**config.mk**
```make
export PLATFORM = asap7
export DESIGN_NAME = fib_job_sequencer
export DESIGN_NICKNAME = d
export VERILOG_FILES = /design/src/rtl/fib_job_sequencer.sv
export SDC_FILE = /design/constraint.sdc
export NUM_CORES = 1
export LEC_CHECK = 0
export ABC_AREA = 1
export BUFFER_PORTS_ARGS = -buffer_cell BUFx2_ASAP7_75t_R
export CELL_PAD_IN_SITES_DETAIL_PLACEMENT = 1
export CELL_PAD_IN_SITES_GLOBAL_PLACEMENT = 2
export CORE_ASPECT_RATIO = 2
export CORE_MARGIN = 2
export CORE_UTILIZATION = 39
export CORNER = TC
export CTS_CLUSTER_SIZE = 8
export DETAILED_ROUTE_END_ITERATION = 8
export PLACE_DENSITY_LB_ADDON = 0.1
export REMOVE_ABC_BUFFERS = 1
export SLEW_MARGIN = 20
export SYNTH_ARGS = -nofsm -noshare
export SYNTH_HDL_FRONTEND = slang
export SYNTH_SLANG_ARGS = --single-unit
```
**constraint.sdc**
```tcl
# times in ps, capacitances in fF
create_clock -name clk -period 300 [get_ports clk]
set_input_delay 60 -clock clk [delete_from_list [all_inputs] [get_ports clk]]
set_output_delay 60 -clock clk [all_outputs]
set_load 1 [all_outputs]
```
**src/rtl/fib_job_sequencer.sv**
```systemverilog
// Fibonacci job sequencer: request FIFO, Fib core clr/start/done driver, response port.
// Optional golden-table result check when FIB_GOLDEN_CHECK_EN is defined.
module fib_job_sequencer #(
  parameter int DEPTH   = 4,
  parameter int TIMEOUT = 255
) (
  input  logic       clk,
  input  logic       rst_n,
  input  logic       req_valid,
  output logic       req_ready,
  input  logic [2:0] req_n,
  output logic [2:0] fib_n,
  output logic       fib_clr,
  output logic       fib_start,
  input  logic       fib_done,
  input  logic [4:0] fib_result,
  output logic       rsp_valid,
  input  logic       rsp_ready,
  output logic [2:0] rsp_n,
  output logic [4:0] rsp_result,
  output logic       rsp_timeout,
  output logic       rsp_error,
  output logic       busy
);

  localparam int AW = $clog2(DEPTH);
  localparam logic [9:0] LAST = 10'(TIMEOUT - 1);

  typedef enum logic [2:0] {
    IDLE, CLEAR, START, WAIT, RESP
  } state_t;

  state_t      state;
  logic [2:0]  mem [DEPTH];
  logic [AW:0] wr_ptr;
  logic [AW:0] rd_ptr;
  logic [9:0]  cnt;
  logic [2:0]  job_n;
  logic        full;
  logic        empty;
  logic        push;

  assign empty = (wr_ptr == rd_ptr);
  assign full  = (wr_ptr[AW] != rd_ptr[AW]) &&
                 (wr_ptr[AW-1:0] == rd_ptr[AW-1:0]);
  assign req_ready = !full;
  assign push  = req_valid && req_ready;
  assign busy  = (state != IDLE) || !empty;
  assign fib_n = job_n;
  assign rsp_n = job_n;

  always_ff @(posedge clk) begin
    if (push) mem[wr_ptr[AW-1:0]] <= req_n;
  end

  always_ff @(posedge clk or negedge rst_n) begin
    if (!rst_n) begin
      state       <= IDLE;
      wr_ptr      <= '0;
      rd_ptr      <= '0;
      cnt         <= '0;
      job_n       <= '0;
      fib_clr     <= 1'b1;
      fib_start   <= 1'b0;
      rsp_valid   <= 1'b0;
      rsp_result  <= '0;
      rsp_timeout <= 1'b0;
    end else begin
      if (push) wr_ptr <= wr_ptr + 1'b1;
      unique case (state)
        IDLE: begin
          if (!empty) begin
            job_n  <= mem[rd_ptr[AW-1:0]];
            rd_ptr <= rd_ptr + 1'b1;
            state  <= CLEAR;
          end
        end
        CLEAR: begin
          fib_clr   <= 1'b0;
          fib_start <= 1'b1;
          state     <= START;
        end
        START: begin
          fib_start <= 1'b0;
          cnt       <= '0;
          state     <= WAIT;
        end
        WAIT: begin
          if (fib_done) begin
            rsp_result  <= fib_result;
            rsp_timeout <= 1'b0;
            rsp_valid   <= 1'b1;
            fib_clr     <= 1'b1;
            state       <= RESP;
          end else if (cnt == LAST) begin
            rsp_result  <= '0;
            rsp_timeout <= 1'b1;
            rsp_valid   <= 1'b1;
            fib_clr     <= 1'b1;
            state       <= RESP;
          end else begin
            cnt <= cnt + 10'd1;
          end
        end
        RESP: begin
          if (rsp_ready) begin
            rsp_valid <= 1'b0;
            state     <= IDLE;
          end
        end
        default: state <= IDLE;
      endcase
    end
  end

`ifdef FIB_GOLDEN_CHECK_EN
  function automatic logic [4:0] golden(input logic [2:0] n);
    logic [4:0] g;
    unique case (n)
      3'd0:    g = 5'd1;
      3'd1:    g = 5'd1;
      3'd2:    g = 5'd2;
      3'd3:    g = 5'd3;
      3'd4:    g = 5'd5;
      3'd5:    g = 5'd8;
      3'd6:    g = 5'd13;
      default: g = 5'd21;
    endcase
    return g;
  endfunction

  always_ff @(posedge clk or negedge rst_n) begin
    if (!rst_n) begin
      rsp_error <= 1'b0;
    end else if (state == WAIT) begin
      if (fib_done)
        rsp_error <= (fib_result != golden(job_n));
      else if (cnt == LAST)
        rsp_error <= 1'b1;
    end
  end
`else
  assign rsp_error = 1'b0;
`endif

endmodule

```
# Word-level counts from Yosys, hierarchy flattened
# Memories as Yosys holds them, arrays and structs flattened. A register that Yosys moved wholly into a read port is not among the register bits.
# Index checks and enable logic that the tools add are counted.
[totals]
ff_bits = 28
mem_bits_rw = 12
inputBits = 13
output_inout_bits = 18
wordCells = 65
memories = 1
[classes]
add_sub_neg = 3
eq_ne = 13
muxes = 19
n_bitwise = 1
n_reduce_logical = 19
[memory_table]
columns = ["memory", "words", "width", "read_ports", "rd_ports_with_merged_regs", "wr", "line", "source"]
rows = [
  ["mem", 4, 3, 1, 1, 1, "34", "logic [2:0] mem [DEPTH];"],
]
[op_table]
columns = ["cell", "count"]
rows = [
  ["two-way mux 10 bit", 2],
  ["one-hot mux 10 bit (2 select lines)", 1],
  ["one-hot mux 3 bit (5 select lines)", 1],
  ["two-way mux 3 bit", 4],
  ["adder 10 x 1 -> 10 bit, second input constant", 1],
  ["== test 10 x 8 -> 1 bit, second input constant", 1],
  ["two-way mux 5 bit", 2],
  ["nonzero test 2 bit", 5],
  ["AND reduction 3 bit", 3],
  ["!= test 2 bit, second input constant", 4],
  ["adder 3 x 1 -> 3 bit, second input constant", 2],
  ["== test 3 x 2 -> 1 bit, second input constant", 2],
  ["two-way mux 1 bit", 6],
  ["one-hot mux 1 bit (2 select lines)", 3],
  ["AND reduction 2 bit", 3],
  ["== test 3 x 1 -> 1 bit, second input constant", 1],
  ["== test 3 bit", 1],
  ["== test 3 bit, second input constant", 1],
  ["logical NOT 1 bit", 3],
  ["logical NOT 3 bit", 1],
  ["!= test 3 bit, second input constant", 1],
  ["nonzero test 3 bit", 1],
  ["== test 2 bit", 1],
  ["logical AND 1 bit", 2],
  ["other kinds (3)", 3],
]

# Depth between registers and ports, before layout
# Gate-level depths: netlist of run 1.
[logic_depth]
word_depth = 6
depth_mapped = 9
ltp_nobuf = 8

# Worst setup path before layout of run 1
# No wires, ideal clock.
[synth_path]
kind = "reg-to-reg"
start = "reg wr_ptr[0]"
end = "mem mem[2][0]"
setup_ps = 21.1
arrival_time_ps = 250.4
required_ps = 278.9
setup_slack_ps = 28.5
stages_incl_launch_ff = 8
path_buffers = 0
period_less_slack_ps = 271.5
cell_sequence = "DFFASRHQNx1 XOR2x2 NOR2x2 AOI21x1 NAND2x2 INVx5 NAND2x2 OAI21x1"
[synth_via]
elab_chain_len = 6
[synth_lines]
columns = ["item", "line", "source"]
rows = [
  ["start: declaration", "35", "logic [AW:0] wr_ptr;"],
  ["start signal: assignment", "69", "if (push) wr_ptr <= wr_ptr + 1'b1;"],
  ["== test 2 bit", "45", "(wr_ptr[AW-1:0] == rd_ptr[AW-1:0]);"],
  ["logical AND 1 bit", "44", "assign full = (wr_ptr[AW] != rd_ptr[AW]) &&"],
  ["logical NOT 1 bit", "46", "assign req_ready = !full;"],
  ["logical AND 1 bit", "47", "assign push = req_valid && req_ready;"],
  ["two-way mux 1 bit", "53", "if (push) mem[wr_ptr[AW-1:0]] <= req_n;"],
  ["two-way mux 1 bit (implied by the code)", "53", ""],
  ["end: declaration", "34", ""],
]
# Parallel ways exist; a longest one is shown, timed or not.

# Worst setup path in the final report of run 1
[layout_path]
start = "reg rd_ptr[1]"
end = "out busy"
[layout_via]
elab_chain_len = 3
[layout_lines]
columns = ["item", "line", "source"]
rows = [
  ["start: declaration", "36", "logic [AW:0] rd_ptr;"],
  ["start signal: assignment", "74", "rd_ptr <= rd_ptr + 1'b1;"],
  ["== test 3 bit", "43", "assign empty = (wr_ptr == rd_ptr);"],
  ["logical NOT 1 bit", "--", ""],
  ["logical OR 1 bit", "48", "assign busy = (state != IDLE) || !empty;"],
  ["end: declaration", "23", "output logic busy"],
]
# No other way between the ends.

==> results by group, run 1 <==
Outcome
  – Status: finished clean

STA
  – Least-Margin Pin Slew: roughly 74 ps
  – Setup violators final: 0
  – Max Slew Vio Count: 0
  – RSZ-0062 raised after global routing: yes
  – Max Freq: 3340 MHz
  – Setup TNS: 0 ps
  – Final Skew: 4.65 ps
  – Final Hold Viols: 0
  – Crit path time final: 299 ps
  – Final Worst Setup Slack: 0.954 ps
  – Max_slew headroom: 77.0%
  – Final period util: 99.7%

Power and ir drop
  – Cell Int Power: roughly 540 uW
  – Static leakage: 30.8 nW
  – PD cells: 20600 mW/mm^2
  – Comb power frac: 55.9%
  – Clock power share: 12.1%
  – Peak VDD IR: 4140 uV
  – Switch share: between 40% and 50%
  – Sw Pwr: 390 uW
  – Flop pwr share: 32.0%

CTS
  – CTS tree: built
  – TritonCTS buffer count: 5
  – Clock buffer depth: 2
  – Clk sinks: between 40 and 50
  – H-tree level count: 2
  – CTS Root Cell: BUFx4
  – Worst skew pair latency: around 58 ps
  – Clk slew on worst S/H paths: 25 ps

Global route
  – Total GRT Usage: 4.88%
  – Number of global-route vias before repair: 2529
  – Pin count of the biggest net entering global routing: 21
  – Total grt overflow: 0
  – Global-route wire length before repair: between 1 and 1.5 mm

Layout
  – Share of cells above drive strength 1: 26.5%
  – Fin nets: 371
  – Fillcell total: about 670
  – ANT cells: 0
  – Most common cell after layout, fill and taps aside: INVx1
  – Area growth syn-to-layout: 21.5%
  – Most frequent cells in the layout: 55 x INVx1, 41 x NAND2x1, 33 x OAI21x1

Critical path
  – Worst EP arrival: around 240 ps
  – CP Max Fanout: 2
  – FF-to-FF Start: wr_ptr[0]
  – Critical path launch point type: flop
  – R2r setup slk: 26 ps
  – Critical path required time: 240 ps
  – Crit. End Element: primary output
  – Worst R2R Path Depth: 8
  – Critical R2R Capture: mem[0][0]
  – Crit Path Class: flop to primary output

Logic synthesis
  – Synth Instances: 282
  – Mapped Area: 37.2 um^2
  – Synthesized flop and latch total: 43
  – Register area share after synthesis: 41.0%
  – Cell variety after synth: 28
  – Mean Syn Cell Area: 0.132 um^2
  – Yosys warning count: 1

Die
  – Starting density of the core: approximately 41%
  – Die X: 10.9 um
  – Die height: 17.8 um
  – I/O pin cnt: 31
  – Core region area: 91.9 um^2
  – Die area: 194 um^2
  – Row cnt: 50

Detailed routing
  – Via/cell ratio: 5.31
  – Final ANT Viol Nets: 0
  – Post-Route WL: 754 um
  – WL/cell: 1.64 um
  – TritonRoute pass-1 iters: 3
  – Via count: between 2000 and 2500
  – DRC Markers: 0
  – Starting DRT DRC Count: 38

Place
  – Final Wtd Congestion: 0.556
  – Post-Place Setup Slack: 33.5 ps
  – Input/output buffers: 29
  – DP HPWL: between 600 and 700 um

Hold path
  – Worst Hold Class: input pin to asynchronous set/reset pin

Job
  – Max Cap Violations: 0
Yosys cell counts (all sizes together):
master | instances | area (um^2)
AND3 | 5 | 0.437
NOR3 | 1 | 0.160
OA21 | 13 | 1.33
NOR2 | 18 | 1.75
OR3 | 5 | 0.437
DFFASRHQN | 31 | 11.8
AO21 | 15 | 1.31
BUF | 14 | 1.46
AND2 | 1 | 0.0875
TIEHI | 1 | 0.0437
DFFHQN | 12 | 3.50
XOR2 | 7 | 1.14
NAND2 | 46 | 4.32
INV | 58 | 2.62
AOI21 | 7 | 0.816
XNOR2 | 3 | 0.481
OAI22 | 5 | 0.729
NAND3 | 6 | 0.962
OAI21 | 33 | 3.85
TIELO | 1 | 0.0437
worst max-delay path by stage:
stage,startpoint,end,slack (ps),cells after the start
after global routing,rd_ptr[0],busy,-9,5
after global placement,rd_ptr[1],rd_ptr[2],34,6
after CTS,rd_ptr[1],busy,-3,5
after detailed placement,rd_ptr[1],rd_ptr[2],33,6
after floorplan,state[1],cnt[1],-81,7
final,rd_ptr[1],busy,1,5
state kept, by name, indices dropped and copies added, names as in the netlist:
signal,count
mem,12
cnt,10
rsp_result,5
fib_n,3
rd_ptr,3
state,3
wr_ptr,3
fib_clr,1
fib_start,1
rsp_timeout,1
rsp_valid,1
worst max-delay path, stage by stage, from the launching register on:
cell	delay, ps
DFFASRHQNx1	66
BUFx3	25
XNOR2x2	29
NAND2x1	11
OR3x1	31
BUFx3	21
metal layers:
layer	up-vias	GRT usage, %	wire (um)
M2	1344	6.17	189
M3	65	13.2	490
M1	984	-	-
M4	44	1.08	20
M6	0	0	0
M5	0	2.68	54
M7	-	0	0
area by class of cell:
cell class	count	area [um^2]	area share, %
Clock buffer	7	0.889	1.97
Clock inverter	1	0.0729	0.161
Inverter	58	2.62	5.80
Multi-Input combinational cell	165	17.8	39.4
Sequential cell	43	15.3	33.7
Tap cell	100	2.92	6.45
Tie cell	32	1.40	3.09
Timing Repair Buffer	53	4.27	9.45
power by group through the flow:
| stage | Clock, mW | Sequential [mW] | Combinational [mW] |
|---|---|---|---|
| 6_report | 0.112 | 0.298 | 0.521 |
| 5_1_grt | 0.120 | 0.303 | 0.548 |
| 4_1_cts | 0.115 | 0.299 | 0.525 |
| 3_5_place_dp | 0 | 0.306 | 0.502 |
| 3_3_place_gp | 0 | 0.305 | 0.497 |
| 2_1_floorplan | 0 | 0.319 | 0.370 |
per-stage QoR:
stage	cells	instance area (um^2)	hold slack [ps]	util (%)	power, mW
finish	459	45.2	15.1	49.2	0.931
detailed placement	442	43.5	57.5	47.3	0.808
global route	459	45.2	14.4	49.2	0.970
CTS	458	45.1	14.5	49.1	0.939
global placement	442	43.5	56.8	47.3	0.802
floorplan	298	37.1	33.3	-	0.689
timing repair:
action                                  in CTS  in global routing
endpoints found under the setup margin       1                  1
gates resized for setup                      1                  0
setup buffers                                7                  1
pin swaps                                    3                  2
hold buffers                                 1                  0
endpoints found under the hold margin        6                  0
cells by family (layout without fill, tap and decap cells):
| kind of cell | count (synthesis) | count (layout) | share of synthesized area, % |
|---|---|---|---|
| and+or+nand+nor | 82 | 82 | 21.9 |
| xor gates and xnor gates | 10 | 10 | 4.35 |
| buffers and inverters | 72 | 119 | 11.0 |
| DFF | 43 | 43 | 41.0 |
| other | 2 | 32 | 0.235 |
| AOI/OAI and AO/OA | 73 | 73 | 21.6 |
(Power assumes the default switching activity.)
==> run 2: changes to the inputs <==
REMOVE_ABC_BUFFERS = not set   (was 1)
==> results by group, run 2 (synthesized netlist as in run 1, its figures left out) <==
Die
  – Core region area: 91.9 um^2 (unchanged)
  – Row cnt: 50 (unchanged)
  – I/O pin cnt: 31 (unchanged)
  – Die X: 10.9 um (unchanged)
  – Starting density of the core: 40.5% (unchanged)
  – Die height: 17.8 um (unchanged)
  – Die area: 194 um^2 (unchanged)

STA
  – Final Worst Setup Slack: -0.457 ps (-1.41 ps)
  – Hold_ws: 1.41 ps (-13.7 ps)
  – Max_slew headroom: 64.1% (-13 points)
  – Final period util: 100% (+0.47 points)
  – Setup violators final: 1 (+1)
  – Crit path time final: 300 ps (+1.41 ps)
  – Final Hold Viols: 0 (unchanged)
  – Final Skew: 3.74 ps (-0.915 ps)
  – Max Slew Vio Count: 0 (unchanged)
  – Least-Margin Pin Slew: 115 ps (+41.2 ps)
  – Max Freq: 3330 MHz (-0.47%)
  – RSZ-0062 raised after global routing: yes

Power and ir drop
  – Flop pwr share: 32.3% (+0.3 points)
  – Switch share: 42.3% (+0.46 points)
  – Peak VDD IR: 3970 uV (-4.0%)
  – Sw Pwr: 391 uW (+0.31%)
  – Clock power share: 12.0% (about the same)
  – Total power draw: 924 uW (-0.78%)
  – PD cells: 20600 mW/mm^2 (about the same)
  – Cell Int Power: 533 uW (-1.6%)
  – Static leakage: 30.4 nW (-1.6%)
  – Comb power frac: 55.7% (-0.2 points)

Layout
  – Most frequent cells in the layout: 55 x INVx1, 41 x NAND2x1, 33 x OAI21x1
  – Fillcell total: 660 (-0.90%)
  – ANT cells: 0 (unchanged)
  – Largest register FFs: 12 (unchanged)
  – Area growth syn-to-layout: 20.5%
  – Share of cells above drive strength 1: 25.6% (-0.83 points)
  – Most common cell after layout, fill and taps aside: INVx1
  – Layout Cells excl Fill: 455 (-0.87%)
  – Fin nets: 367 (-1.1%)

CTS
  – H-tree level count: 2 (unchanged)
  – CTS Hold Buffers Added: 0 (-1)
  – TritonCTS buffer count: 5 (unchanged)
  – CTS tree: built
  – Worst skew pair latency: 57 ps (about the same)
  – Clk sinks: 43 (unchanged)
  – Clk slew on worst S/H paths: 25 ps (about the same)
  – Clock buffer depth: 2 (unchanged)
  – CTS Root Cell: BUFx4

Detailed routing
  – Via/cell ratio: 5.27 (-0.65%)
  – DRC Markers: 0 (unchanged)
  – Post-Route WL: 772 um (+2.4%)
  – TritonRoute pass-1 iters: 3 (unchanged)
  – Starting DRT DRC Count: 28 (-26%)
  – Via count: 2400 (-1.5%)
  – Final ANT Viol Nets: 0 (unchanged)
  – WL/cell: 1.70 um (+3.3%)

Place
  – Final Wtd Congestion: 0.569 (+2.2%)
  – DP HPWL: 657 um (+2.6%)
  – Dpl cells: 440 (-0.45%)
  – Input/output buffers: 29 (unchanged)

Hold path
  – Worst Hold Class: input pin to asynchronous set/reset pin

Global route
  – Pin count of the biggest net entering global routing: 20 (-4.8%)
  – Total grt overflow: 0 (unchanged)
  – Total GRT Usage: 4.97% (+0.088 points)
  – Global-route wire length before repair: 1.23 mm (+2.2%)
  – Number of global-route vias before repair: 2554 (+0.99%)

Critical path
  – Critical path launch point type: flop
  – CP Max Fanout: 2 (unchanged)
  – FF-to-FF Start: wr_ptr[0]
  – Crit Path Class: flop to primary output
  – Critical R2R Capture: mem[2][2]
  – Crit. End Element: primary output
  – R2r setup slk: 22 ps (-5 ps)
  – Critical path origin: rd_ptr[0]
  – Critical Path Sink: busy
  – Worst R2R Path Depth: 8 (unchanged)
  – Worst EP arrival: 240 ps (about the same)
  – Critical path required time: 240 ps (about the same)

Outcome
  – Status: finished with violations
  – Failing checks: setup timing

Job
  – Max Cap Violations: 0 (unchanged)
## run 2: critical path, stage by stage (launching register included)
cell and delay (ps):
DFFASRHQNx1 65, BUFx3 26, XNOR2x2 30, NAND2x1 11, OR3x1 32, BUFx3 21
## run 2: timing repair
| item | CTS | global route |
|---|---|---|
| hold endpoints to repair | 0 | 0 |
| pin swaps | 3 | 2 |
| setup buffers | 7 | 0 |
| gates resized for setup | 1 | 0 |
| setup endpoints to repair | 1 | 1 |
## run 2: power by group through the flow
| stage | Sequential [mW] | Clock (mW) | Combinational [mW] |
|---|---|---|---|
| 2_1_floorplan | 0.301 | 0 | 0.426 |
| 3_3_place_gp | 0.306 | 0 | 0.493 |
| 3_5_place_dp | 0.307 | 0 | 0.498 |
| 4_1_cts | 0.300 | 0.113 | 0.521 |
| 5_1_grt | 0.304 | 0.117 | 0.542 |
| 6_report | 0.299 | 0.111 | 0.514 |
## run 2: layout make-up
| class | instances | area (um^2) | area share (%) |
|---|---|---|---|
| repair buffers | 49 | 3.94 | 8.77 |
| tie cells | 32 | 1.40 | 3.12 |
| multi-input cells | 165 | 17.8 | 39.7 |
| well taps | 100 | 2.92 | 6.50 |
| clock buffers | 8 | 0.933 | 2.08 |
| inverters | 58 | 2.62 | 5.85 |
| flip-flops and latches | 43 | 15.3 | 34.0 |
## run 2: through the flow
| step | utilization, % | worst slack [ps] | instance area [um^2] | TNS, ps |
|---|---|---|---|---|
| finish | 48.8 | -0.457 | 44.9 | -0.457 |
| CTS | 48.8 | -5.63 | 44.9 | -5.63 |
| global placement | 47.1 | 30.4 | 43.3 | 0 |
| floorplan | - | 28.5 | 38.5 | 0 |
| detailed placement | 47.1 | 29.7 | 43.3 | 0 |
| global route | 48.8 | -10.4 | 44.9 | -10.4 |
## run 2: worst min path at each step
stage	slack, ps	from	to	depth (start not counted)
after global placement	56	rsp_result[4]	rsp_result[4]	1
final	1	rst_n	rsp_timeout	1
after global routing	1	rst_n	rsp_timeout	1
after floorplan	33	rst_n	fib_clr	0
after detailed placement	56	rsp_result[0]	rsp_result[0]	1
after CTS	2	rst_n	rsp_timeout	1
## run 2: metal layers
metal  vias to the layer above  routed length (um)  track usage [%]  share of wire (%)
M7                           -                   0                0                  0
M6                           0                   0                0                  0
M5                           0                  44             2.35                5.7
M4                          41                  27             1.28                3.5
M3                          67                 491             13.2                 64
M2                        1316                 209             6.73                 27
M1                         976                   -                -                  -
